==> src/rtl/drp_resp_if.sv <==
// DRP access bus between a requester and the drp_resp register/PLL model.
interface drp_resp_if;
    logic        DEN;
    logic        DWE;
    logic [4:0]  DADDR;
    logic [15:0] DI;
    logic [15:0] DO;
    logic        DRDY;

    modport master (output DEN, DWE, DADDR, DI, input DO, DRDY);
    modport slave  (input DEN, DWE, DADDR, DI, output DO, DRDY);
endinterface

==> src/rtl/drp_resp.sv <==
// DRP responder: 32x16 register file with fixed-latency DRDY, plus an
// independent PLL lock model and a sticky protocol-violation flag.
module drp_resp #(
    parameter int unsigned RDY_LAT  = 3,
    parameter int unsigned LOCK_CYC = 100
) (
    input  logic      CLK,
    input  logic      RSTX,
    input  logic      RST_PLL,
    drp_resp_if.slave drp,
    output logic      LOCKED,
    output logic      ERR
);
    typedef enum logic [1:0] {IDLE, BUSY, RDY} state_t;

    localparam logic [3:0]  LAT_LAST = 4'(RDY_LAT - 1);
    localparam logic [15:0] LOCK_C   = 16'(LOCK_CYC);

    state_t      state_q, state_d;
    logic [3:0]  lat_q, lat_d;
    logic [4:0]  addr_q, addr_d;
    logic        we_q, we_d;
    logic [15:0] di_q, di_d;
    logic [15:0] do_q, do_d;
    logic        drdy_q, drdy_d;
    logic        err_q, err_d;
    logic [15:0] lock_q, lock_d;
    logic        locked_q, locked_d;
    logic [15:0] mem_q [32];

    always_comb begin
        state_d = state_q;
        lat_d   = lat_q;
        addr_d  = addr_q;
        we_d    = we_q;
        di_d    = di_q;
        drdy_d  = 1'b0;
        do_d    = 16'h0000;
        err_d   = err_q;
        case (state_q)
            IDLE: begin
                if (drp.DEN) begin
                    addr_d = drp.DADDR;
                    we_d   = drp.DWE;
                    di_d   = drp.DI;
                    if (RDY_LAT == 1) begin
                        state_d = RDY;
                        lat_d   = 4'd0;
                    end else begin
                        state_d = BUSY;
                        lat_d   = 4'd1;
                    end
                end
            end
            BUSY: begin
                lat_d = lat_q + 4'd1;
                if (lat_q == LAT_LAST) state_d = RDY;
            end
            RDY: begin
                state_d = IDLE;
                lat_d   = 4'd0;
            end
            default: state_d = IDLE;
        endcase
        // DO/DRDY are registered, so they are computed for the cycle being entered
        if (state_d == RDY) begin
            drdy_d = 1'b1;
            do_d   = we_d ? 16'h0000 : mem_q[addr_d];
        end
        if (drp.DEN && ((state_q != IDLE) || (drp.DWE && !RST_PLL))) err_d = 1'b1;
    end

    always_comb begin
        if (RST_PLL)               lock_d = 16'd0;
        else if (lock_q == LOCK_C) lock_d = lock_q;
        else                       lock_d = lock_q + 16'd1;
        locked_d = (lock_d == LOCK_C);
    end

    always_ff @(posedge CLK or negedge RSTX) begin
        if (!RSTX) begin
            state_q  <= IDLE;
            lat_q    <= 4'd0;
            addr_q   <= 5'd0;
            we_q     <= 1'b0;
            di_q     <= 16'h0000;
            do_q     <= 16'h0000;
            drdy_q   <= 1'b0;
            err_q    <= 1'b0;
            lock_q   <= 16'd0;
            locked_q <= 1'b0;
            for (int i = 0; i < 32; i++) mem_q[i] <= 16'h0000;
        end else begin
            state_q  <= state_d;
            lat_q    <= lat_d;
            addr_q   <= addr_d;
            we_q     <= we_d;
            di_q     <= di_d;
            do_q     <= do_d;
            drdy_q   <= drdy_d;
            err_q    <= err_d;
            lock_q   <= lock_d;
            locked_q <= locked_d;
            // Write commits on the edge leaving RDY
            if (state_q == RDY && we_q) mem_q[addr_q] <= di_q;
        end
    end

    assign drp.DO   = do_q;
    assign drp.DRDY = drdy_q;
    assign LOCKED   = locked_q;
    assign ERR      = err_q;
endmodule

==> src/flat_wrapper.sv <==
// flat-port wrapper written by rule: the top's interface ports become plain ports
module drp_resp_flat 
#(
    parameter int unsigned RDY_LAT  = 3,
    parameter int unsigned LOCK_CYC = 100
)
  (CLK, RSTX, RST_PLL, LOCKED, ERR, drp_DEN, drp_DWE, drp_DADDR, drp_DI, drp_DO, drp_DRDY);
  drp_resp_if drp_i ();
  input  logic CLK;
  input  logic RSTX;
  input  logic RST_PLL;
  output logic LOCKED;
  output logic ERR;
  input wire logic [$bits(drp_i.DEN)-1:0] drp_DEN;
  input wire logic [$bits(drp_i.DWE)-1:0] drp_DWE;
  input wire logic [$bits(drp_i.DADDR)-1:0] drp_DADDR;
  input wire logic [$bits(drp_i.DI)-1:0] drp_DI;
  output wire logic [$bits(drp_i.DO)-1:0] drp_DO;
  output wire logic [$bits(drp_i.DRDY)-1:0] drp_DRDY;
  assign drp_i.DEN = drp_DEN;
  assign drp_i.DWE = drp_DWE;
  assign drp_i.DADDR = drp_DADDR;
  assign drp_i.DI = drp_DI;
  assign drp_DO = drp_i.DO;
  assign drp_DRDY = drp_i.DRDY;
  drp_resp #(.RDY_LAT(RDY_LAT), .LOCK_CYC(LOCK_CYC)) u_core (.CLK(CLK), .RSTX(RSTX), .RST_PLL(RST_PLL), .drp(drp_i), .LOCKED(LOCKED), .ERR(ERR));
endmodule
==> config.mk <==
export PLATFORM = ihp-sg13g2
export DESIGN_NAME = drp_resp_flat
export DESIGN_NICKNAME = d
export VERILOG_FILES = /design/src/rtl/drp_resp_if.sv /design/src/rtl/drp_resp.sv /design/src/flat_wrapper.sv
export SDC_FILE = /design/constraint.sdc
export NUM_CORES = 1
export LEC_CHECK = 0
export ABC_AREA = 1
export BUFFER_PORTS_ARGS = -buffer_cell sg13g2_buf_2
export CAP_MARGIN = 20
export CELL_PAD_IN_SITES_DETAIL_PLACEMENT = 0
export CELL_PAD_IN_SITES_GLOBAL_PLACEMENT = 2
export CORE_ASPECT_RATIO = 2
export CORE_MARGIN = 20
export CORE_UTILIZATION = 40
export DETAILED_ROUTE_END_ITERATION = 7
export GPL_TIMING_DRIVEN = 0
export MAX_ROUTING_LAYER = Metal4
export PLACE_DENSITY = 0.86
export SLEW_MARGIN = 5
export SYNTH_ARGS = -nofsm -noshare
export SYNTH_HDL_FRONTEND = slang
export SYNTH_SLANG_ARGS = --single-unit
==> constraint.sdc <==
create_clock -name CLK -period 1.96 [get_ports CLK]
set_clock_uncertainty 0.15 [all_clocks]
set_input_delay 0.196 -clock CLK [delete_from_list [all_inputs] [get_ports CLK]]
set_output_delay 0.196 -clock CLK [all_outputs]
set_load 0.01 [all_outputs]
==> results.sh, run 1 <==
export IMPL_wire_length_of_the_first_global_routing_pass_um=268800
export IMPL_drv_fanout=2
export IMPL_timing_reg2reg_worst_path_depth=16
export IMPL_synth_top_cell_area_share=0.5680
export IMPL_routed_via_count=30261
export IMPL_dp_cells=3568
export IMPL_synthToLayoutAreaGrowth_pct=26.22
export IMPL_timing_final_max_slew_violations=0
export IMPL_drt_initial_drc_count=4499
export IMPL_dp_hpwl_um=162400
export IMPL_tapCellCount=0
export IMPL_global_route_usage_metal3=0.2051
export IMPL_synth_sequential_area_ratio=0.5680
export IMPL_power_density_nw_per_um2=801.8
export IMPL_tritoncts_clock_tree="done"
export IMPL_worstPathArrival_ps=2450
export IMPL_synth_common_cells="sg13g2_o21ai_1, sg13g2_nand2_1, sg13g2_dfrbpq_1"
export IMPL_grt_pass1_vias=26577
export IMPL_register_to_register_setup_slack_ps=-430
export IMPL_synth_area_leader_cell="sg13g2_dfrbpq_1"
export IMPL_ant_nets=0
export IMPL_antenna_found_initial=3
export IMPL_proportion_of_layout_cells_with_a_drive_suffix_above_1=0.1452
export IMPL_top_level_ports=45
export IMPL_synth_area_um2=49500
export IMPL_detail_route_wirelength_um=206300
export IMPL_period_needed_ps=2395
export IMPL_clock_sinks=574
export IMPL_maxCapViolCount=0
export IMPL_setup_repair_after_global_routing_missed_its_margin="yes"
export IMPL_hold_viol_final=0
export IMPL_synthMostInstantiatedCell="sg13g2_o21ai_1"
export IMPL_cp_max_fo=8
export IMPL_area_of_the_die_um2=155200
export IMPL_slew_headroom=0.7534
export IMPL_status="finished, violations left"
export IMPL_avgRoutedWirePerCell_um=54.72
export IMPL_stdcell_area_um2=62480
export IMPL_pin_slew_with_the_least_headroom_to_its_limit_ps=618.3
export IMPL_grt_overflow_total=0
export IMPL_nNetsFinal=3786
export IMPL_timing_worst_setup_path_type="register to register"
export IMPL_place_port_buffers=43
export IMPL_clock_fmax_mhz=417.6
export IMPL_die_h_um=537.5
export IMPL_post_layout_nonfiller_instances=3770
export IMPL_fin_crit_sh=1.222
export IMPL_max_vdd_ir_drop_v=0.01904
export IMPL_synth_ff_latch_count=574
export IMPL_cp_capture_type="register"
export IMPL_synth_cell_type_count=29
export IMPL_grt_use_metal4=0.08564
export IMPL_min_delay_path_depth=2
export IMPL_syn_inst=3168
export IMPL_cts_buffers_inserted=89
export IMPL_floorplan_die_width_um=288.8
export IMPL_std_cell_rows=130
export IMPL_worst_slack_ps=-434.8
export IMPL_grt_most_used_layer="Metal2"
export IMPL_required_ps=2020
export IMPL_grt_max_degree=17
export IMPL_finalWeightedCongestion=0.7959
export IMPL_longest_clk_path_bufs=3
export IMPL_coreArea_um2=121900
export IMPL_minimum_hold_slack_ps=136.7
export IMPL_final_count_of_negative_setup_slack_endpoints=33
export IMPL_syn_nets=3194
export IMPL_synth_area_leaders="sg13g2_dfrbpq_1, sg13g2_o21ai_1, sg13g2_nand2_1"
export IMPL_place_area_um2=52490
export IMPL_globalRoutemetal2Util=0.4165
export IMPL_track_usage=0.2332
export IMPL_synth_yosys_warnings=1
export IMPL_cts_clk_slew_worst_paths_ps=30
export IMPL_final_core_utilization=0.5124
export IMPL_rr_endpoint="u_core.drp.DO[12]"
export IMPL_whs_endpoint="u_core.mem_q[288]"
export IMPL_hp_class="register to register"
export IMPL_static_leakage_uw=4.164
export IMPL_first_pass_iters=6
export IMPL_cp_start_kind="register"
export IMPL_holdCritStartpoint="u_core.mem_q[288]"
export IMPL_via_per_inst=8.027
export IMPL_worstSkewPairLatency_ps=350
export IMPL_r2r_start="u_core.addr_q[2]"
export IMPL_detail_route_drc_violations=0
export IMPL_violations="max-fanout violations, negative setup slack"
export IMPL_syn_area_per_cell_um2=15.63
export IMPL_main_synth_ff_type="sg13g2_dfrbpq_1"
export IMPL_cts_root_buf="sg13g2_buf_16"
export IMPL_cts_htree_levels=4
export IMPL_initial_core_util=0.4060
==> state kept, by name (all words and copies together), names as in the netlist <==
register	flops
u_core.lat_q	4
u_core.drp.DRDY	1
u_core.we_q	1
u_core.di_q	16
u_core.lock_q	16
u_core.mem_q	512
u_core.drp.DO	16
u_core.ERR	1
u_core.state_q	1
u_core.addr_q	5
u_core.LOCKED	1
==> logic make-up after synthesis <==
family,after synthesis,synth area share
buffers and inverters,545,0.07957
AO/OA/AOI/OAI,1011,0.1865
AND/OR/NAND/NOR,1038,0.1659
flip-flops,574,0.5680
==> placed cells by master, fill, tap and decap left out, types with 48 or more instances in the layout <==
cell type / n
sg13g2_buf_2: 148
sg13g2_nand2b_1: 66
sg13g2_buf_1: 428
sg13g2_o21ai_1: 721
sg13g2_nor2_1: 48
sg13g2_nand3_1: 213
sg13g2_buf_8: 84
sg13g2_inv_1: 233
sg13g2_dfrbpq_1: 572
sg13g2_buf_4: 58
sg13g2_a21oi_1: 239
sg13g2_buf_16: 169
sg13g2_nand2_1: 627
==> layout make-up <==
type	count	area (um2)
multi-input combinational	2049	17780
fill	6855	59460
antenna	3	16.33
inverter	236	1294
sequential	574	28120
clock inverter	1	7.258
timing repair buffer	504	6942
clock buffer	97	4400
buffer	306	3923
==> how the worst max path moves through the flow <==
stage,startpoint,end,cells after the start
after global routing,u_core.state_q[0],u_core.drp.DO[12],16
after floorplan,u_core.drp.DRDY,u_core.drp.DO[2],13
after detailed placement,u_core.drp.DRDY,u_core.drp.DO[4],16
final,u_core.addr_q[2],u_core.drp.DO[12],16
after global placement,RSTX,u_core.mem_q[294],1
after CTS,u_core.drp.DRDY,u_core.drp.DO[4],16
==> worst max-delay path, cell delays in order, from the launching register on <==
cell	delay [ps]
sg13g2_dfrbpq_1	170
sg13g2_buf_1	150
sg13g2_inv_1	170
sg13g2_nand2_1	90
sg13g2_nand2_2	80
sg13g2_buf_8	100
sg13g2_buf_8	80
sg13g2_buf_16	80
sg13g2_buf_4	90
sg13g2_buf_8	110
sg13g2_buf_4	100
sg13g2_buf_8	100
sg13g2_nand2b_1	50
sg13g2_nand3_1	400
sg13g2_nand2_1	150
sg13g2_a21oi_2	120
sg13g2_nor2_2	70
==> per-layer routing <==
| layer | routed length, um | vias up | part of all wire |
|---|---|---|---|
| Metal1 | - | 12185 | - |
| Metal2 | 88320 | 14794 | 0.43 |
| Metal3 | 72270 | 3282 | 0.35 |
| Metal4 | 45690 | 0 | 0.22 |
| Metal5 | 0 | - | 0 |
==> through the flow <==
stage	setup TNS, ps	total power [uW]	worst slack [ps]
floorplan	0	23470	414.4
global placement	-3077130	30700	-5789
detailed placement	-84030	32280	-1569
CTS	-7311	47080	-286.3
global route	-8069	50460	-629.5
finish	-5572	50100	-434.8
==> report_power, final <==
part	switching, uW	internal [uW]
Clock	3810	7190
Combinational	13900	7700
Sequential	335	17200
Total	18100	32000
==> what timing repair did <==
| action | 4_1_cts | 5_1_grt |
|---|---|---|
| resized for setup | 462 | 203 |
| hold endpoints to repair | 22 | 0 |
| pin swaps | 95 | 94 |
| hold buffers | 20 | 0 |
| endpoints found under the setup margin | 478 | 413 |
| setup buffers | 41 | 46 |
Note: power is estimated with default switching activity, not from simulation.
==> run 2: changes to the inputs <==
CORE_UTILIZATION = 42   (was 40)
CTS_CLUSTER_SIZE = 5   (was unset)
MAX_ROUTING_LAYER = unset   (was Metal4)
PLACE_DENSITY = 0.89   (was 0.86)
==> results.sh, run 2 (synthesis results as in run 1) <==
export IMPL_longest_clk_path_bufs=4
export IMPL_cts_htree_levels=5
export IMPL_timing_reg2reg_worst_path_depth=18
export IMPL_detail_route_drc_violations=0
export IMPL_maxUsedRoutingLayer="Metal5"
export IMPL_pin_slew_with_the_least_headroom_to_its_limit_ps=451.8
export IMPL_area_of_the_die_um2=148600
export IMPL_power_density_nw_per_um2=856.5
export IMPL_grt_pass1_vias=26675
export IMPL_proportion_of_layout_cells_with_a_drive_suffix_above_1=0.1521
export IMPL_rr_endpoint="u_core.drp.DO[12]"
export IMPL_timing_worst_setup_path_type="input pin to register"
export IMPL_cp_max_fo=8
export IMPL_cp_endpoint="u_core.drp.DO[12]"
export IMPL_initial_core_util=0.4254
export IMPL_floorplan_die_width_um=282.8
export IMPL_final_setup_tns_ps=-4718
export IMPL_grt_overflow_total=0
export IMPL_dp_hpwl_um=159100
export IMPL_stdcell_area_um2=64950
export IMPL_setup_repair_after_global_routing_missed_its_margin="yes"
export IMPL_final_common_cell="sg13g2_o21ai_1"
export IMPL_maxCapViolCount=0
export IMPL_place_port_buffers=43
export IMPL_layout_common_cells="sg13g2_o21ai_1, sg13g2_nand2_1, sg13g2_dfrbpq_1"
export IMPL_r2r_start="u_core.drp.DRDY"
export IMPL_die_h_um=525.5
export IMPL_routedLengthmetal2_um=85040
export IMPL_top_level_ports=45
export IMPL_multi_input_area_um2=17790
export IMPL_detailroute_wirelength_metal4_um=47080
export IMPL_wire_length_of_the_first_global_routing_pass_um=264300
export IMPL_regArea_um2=28120
export IMPL_ant_nets=0
export IMPL_coreArea_um2=116400
export IMPL_tapCellCount=0
export IMPL_track_usage=0.1723
export IMPL_required_ps=2090
export IMPL_fin_crit_sh=1.184
export IMPL_min_delay_path_depth=2
export IMPL_final_count_of_negative_setup_slack_endpoints=17
export IMPL_worst_slack_ps=-360.8
export IMPL_cts_root_buf="sg13g2_buf_16"
export IMPL_status="finished, violations left"
export IMPL_synthToLayoutAreaGrowth_pct=31.21
export IMPL_hp_class="register to register"
export IMPL_metal3_wire_length_um=66820
export IMPL_timing_final_max_slew_violations=0
export IMPL_nFillCells=6174
export IMPL_slew_headroom=0.8198
export IMPL_nNetsFinal=3828
export IMPL_registers_top_by_ff_count="u_core.mem_q"
export IMPL_avgRoutedWirePerCell_um=52.49
export IMPL_static_leakage_uw=3.757
export IMPL_register_to_register_setup_slack_ps=-340
export IMPL_violations="max-fanout violations, negative setup slack"
export IMPL_period_needed_ps=2321
export IMPL_antenna_found_initial=1
export IMPL_hold_viol_final=0
export IMPL_cts_buffers_inserted=164
export IMPL_worstPathArrival_ps=2450
export IMPL_via_per_inst=7.819
export IMPL_detail_route_wirelength_um=200500
export IMPL_worstSkewPairLatency_ps=410
export IMPL_max_vdd_ir_drop_v=0.02643
export IMPL_std_cell_rows=127
export IMPL_critPathLaunch="drp_DEN"
export IMPL_final_core_utilization=0.5582
export IMPL_drv_fanout=2
export IMPL_cts_clk_slew_worst_paths_ps=20
export IMPL_cp_start_kind="input pin"
export IMPL_place_area_um2=52480
export IMPL_first_pass_iters=7
export IMPL_cp_capture_type="register"
export IMPL_clock_fmax_mhz=430.9
export IMPL_routed_via_count=29867
export IMPL_drt_initial_drc_count=3915
export IMPL_tritoncts_clock_tree="done"
export IMPL_grt_max_degree=17
export IMPL_largest_register_ffs=512
export IMPL_clock_sinks=574
export IMPL_finalWeightedCongestion=0.6368
## run 2: critical path: stages
cell and delay [ps]:
sg13g2_buf_2 70, sg13g2_dlygate4sd3_1 400, sg13g2_nand2_2 70, sg13g2_nor2_2 100, sg13g2_buf_1 100, sg13g2_nand2b_2 80
sg13g2_nand2_2 60, sg13g2_buf_4 100, sg13g2_buf_8 90, sg13g2_buf_8 80, sg13g2_buf_8 90, sg13g2_buf_8 100
sg13g2_buf_16 90, sg13g2_o21ai_1 50, sg13g2_nand3_1 150, sg13g2_nand3_1 330, sg13g2_a21oi_2 140, sg13g2_a21oi_2 60
sg13g2_nor2_1 60
## run 2: area by class of cell
type / count / share of cell area
flip-flops and latches: 574 / 0.4330
multi-input cells: 2049 / 0.2739
clock buffers: 177 / 0.1236
repair buffers: 469 / 0.09271
plain buffers: 308 / 0.05626
inverters: 236 / 0.01992
diodes: 6 / 0.0005028
clock inverters: 1 / 0.00008380
## run 2: stage by stage
step	cells	hold slack (ps)	power [uW]	setup WS, ps
final	3820	135.3	55630	-360.8
after global routing	3818	72.09	56130	-358.7
after CTS	3796	113.3	53320	-316.0
after detailed placement	3567	130.1	32080	-1639
after global placement	3211	123.9	30580	-5797
after floorplan	3168	114.5	23470	414.4
## run 2: where the power goes
| part | total, uW | internal (uW) | switching, uW |
|---|---|---|---|
| sequential | 17500 | 17200 | 322 |
| combinational | 20100 | 6830 | 13200 |
| clock | 18100 | 13100 | 4990 |
## run 2: repair_timing
item,4_1_cts,5_1_grt
hold endpoints to repair,24,0
setup buffers,32,20
endpoints found under the setup margin,446,394
pin swaps,94,86
hold buffers,19,0
resized for setup,429,128
## run 2: how the worst min path moves through the flow
| stage | startpoint | endpoint | slack (ps) |
|---|---|---|---|
| 2_1_floorplan | u_core.lat_q[3] | u_core.lat_q[3] | 110 |
| 3_3_place_gp | u_core.ERR | u_core.ERR | 120 |
| 3_5_place_dp | u_core.mem_q[411] | u_core.mem_q[411] | 130 |
| 4_1_cts | drp_DEN | u_core.di_q[0] | 110 |
| 5_1_grt | drp_DADDR[3] | u_core.drp.DO[1] | 70 |
| 6_report | u_core.mem_q[225] | u_core.mem_q[225] | 140 |
## run 2: metal layers
layer / up-vias / global-route usage
Metal5: - / 0.0008051
Metal3: 2816 / 0.2013
Metal2: 14458 / 0.4192
Metal4: 299 / 0.1046
Metal1: 12294 / -
==> run 3: changes to the inputs <==
CORE_MARGIN = unset   (was 20)
==> results.sh, run 3 (synthesis results as in run 1) <==
export IMPL_static_leakage_uw=3.796
export IMPL_nNetsFinal=3843
export IMPL_violations="max-fanout violations, negative setup slack"
export IMPL_dp_hpwl_um=157700
export IMPL_final_setup_tns_ps=-9839
export IMPL_ant_nets=0
export IMPL_longest_clk_path_bufs=4
export IMPL_cp_max_fo=8
export IMPL_clock_sinks=574
export IMPL_slew_headroom=0.7358
export IMPL_place_port_buffers=43
export IMPL_initial_core_util=0.4221
export IMPL_period_needed_ps=2301
export IMPL_layout_common_cells="sg13g2_o21ai_1, sg13g2_nand2_1, sg13g2_dfrbpq_1"
export IMPL_required_ps=2080
export IMPL_track_usage=0.1750
export IMPL_wire_length_of_the_first_global_routing_pass_um=261500
export IMPL_max_vdd_ir_drop_v=0.01954
export IMPL_switching_power_uw=18400
export IMPL_area_of_the_die_um2=144600
export IMPL_worst_slack_ps=-340.5
export IMPL_via_per_inst=7.743
export IMPL_antenna_found_initial=1
export IMPL_hp_class="input pin to register"
export IMPL_detail_route_drc_violations=0
export IMPL_cts_htree_levels=5
export IMPL_die_h_um=520.5
export IMPL_tapCellCount=0
export IMPL_minimum_hold_slack_ps=114.7
export IMPL_power_density_nw_per_um2=856.2
export IMPL_cts_buffers_inserted=164
export IMPL_nFillCells=6192
export IMPL_final_count_of_negative_setup_slack_endpoints=118
export IMPL_floorplan_die_width_um=277.8
export IMPL_detail_route_wirelength_um=198200
export IMPL_hold_viol_final=0
export IMPL_worst_path_buf_inv=5
export IMPL_registers_top_by_ff_count="u_core.mem_q"
export IMPL_pin_slew_with_the_least_headroom_to_its_limit_ps=662.4
export IMPL_cp_start_kind="input pin"
export IMPL_cp_capture_type="register"
export IMPL_first_pass_iters=6
export IMPL_timing_critical_path_max_delay_family="simple AND/OR/NAND/NOR gates"
export IMPL_cts_root_buf="sg13g2_buf_16"
export IMPL_fin_crit_sh=1.174
export IMPL_internal_power_uw=37730
export IMPL_drt_initial_drc_count=3917
export IMPL_worstPathArrival_ps=2420
export IMPL_grt_overflow_total=0
export IMPL_maxCapViolCount=0
export IMPL_clock_power_share=0.321
export IMPL_proportion_of_layout_cells_with_a_drive_suffix_above_1=0.1434
export IMPL_setup_repair_after_global_routing_missed_its_margin="yes"
export IMPL_std_cell_rows=128
export IMPL_clock_fmax_mhz=434.7
export IMPL_cell_with_the_largest_stage_delay_on_the_worst_path="sg13g2_dlygate4sd3_1"
export IMPL_seqPwrFrac=0.312
export IMPL_placement_setup_worst_slack_ps=-1538
export IMPL_avgRoutedWirePerCell_um=51.74
export IMPL_timing_final_max_slew_violations=0
export IMPL_worstSkewPairLatency_ps=400
export IMPL_final_common_cell="sg13g2_o21ai_1"
export IMPL_regArea_um2=28120
export IMPL_cts_clk_slew_worst_paths_ps=20
export IMPL_power_frac_comb=0.367
export IMPL_timing_worst_setup_path_type="input pin to register"
export IMPL_routed_via_count=29664
export IMPL_critical_path_top_cell_by_count="sg13g2_nand2_2"
export IMPL_path_cells="buf_2, dlygate4sd3_1, nand2_2, nor2_2, nand2_2, nand2_2, buf_8, buf_2, buf_8, a21oi_1, a22oi_1, nand2b_1, nand3_1, nand2_1, a21oi_2, nor2_2"
export IMPL_drv_fanout=1
export IMPL_coreArea_um2=117300
export IMPL_status="finished, violations left"
export IMPL_tritoncts_clock_tree="done"
export IMPL_multi_input_area_um2=17760
export IMPL_total_power_uw=56140
export IMPL_grt_pass1_vias=26717
export IMPL_largest_register_ffs=512
export IMPL_finalWeightedCongestion=0.6458
export IMPL_switching_share=0.3278
export IMPL_max_stage_delay_ps=400
export IMPL_top_level_ports=45
export IMPL_grt_max_degree=17
export IMPL_synthToLayoutAreaGrowth_pct=32.44
## run 3: worst reg2reg max path, stage by stage (launching register included)
cell and delay, ps:
sg13g2_dfrbpq_1 160, sg13g2_buf_1 160, sg13g2_inv_2 120, sg13g2_nand2_2 60, sg13g2_nand2_2 60, sg13g2_buf_8 90, sg13g2_buf_8 90, sg13g2_buf_16 100
sg13g2_buf_8 100, sg13g2_buf_8 110, sg13g2_o21ai_1 120, sg13g2_nand3_1 280, sg13g2_nand3_1 210, sg13g2_nand3_1 170, sg13g2_and3_1 150
## run 3: cell type report
cell class / count / area share
inverters: 236 / 0.01981
diodes: 2 / 0.0001660
repair buffers: 486 / 0.09943
flip-flops and latches: 574 / 0.4289
clock inverters: 1 / 0.00008302
plain buffers: 306 / 0.05817
multi-input cells: 2049 / 0.2709
clock buffers: 177 / 0.1225
## run 3: worst paths after layout
kind	slack (ps)	cells after the start	to	from
max	-340	16	u_core.drp.DO[12]	drp_DEN
max in group asynchronous	250	7	u_core.mem_q[277]	RSTX
min reg2reg	140	2	u_core.mem_q[429]	u_core.mem_q[429]
max reg2reg	-300	14	u_core.drp.DO[8]	u_core.addr_q[2]
min	110	6	u_core.di_q[15]	drp_DEN
min in group asynchronous	340	3	u_core.mem_q[240]	RSTX
## run 3: power groups by stage
stage               clock (uW)  sequential (uW)  combinational [uW]
floorplan                    0            17500                5980
global placement             0            17900               12700
detailed placement           0            17600               14400
CTS                      18000            17500               17900
global route             18500            17500               20800
finish                   18000            17500               20600
## run 3: per-layer routing
layer	global-route usage	vias up	wire length, um	part of all wire
Metal5	0	-	2056	0.010
Metal4	0.1076	359	45790	0.23
Metal1	-	12313	-	-
Metal2	0.4120	14250	84590	0.43
Metal3	0.2101	2742	65760	0.33
## run 3: stage by stage
| step | area [um2] | cells | utilization |
|---|---|---|---|
| global placement | 49890 | 3211 | 0.4254 |
| CTS | 63860 | 3790 | 0.5445 |
| detailed placement | 52480 | 3567 | 0.4474 |
| global route | 65550 | 3829 | 0.5589 |
| finish | 65560 | 3831 | 0.5590 |
| floorplan | 49500 | 3168 | - |
## run 3: repair_timing
item / in CTS / in global routing
setup buffers: 26 / 40
endpoints found under the hold margin: 23 / 0
endpoints found under the setup margin: 449 / 318
cloned: 0 / 0
pin swaps: 84 / 94
hold buffers: 20 / 0
resized for setup: 417 / 153
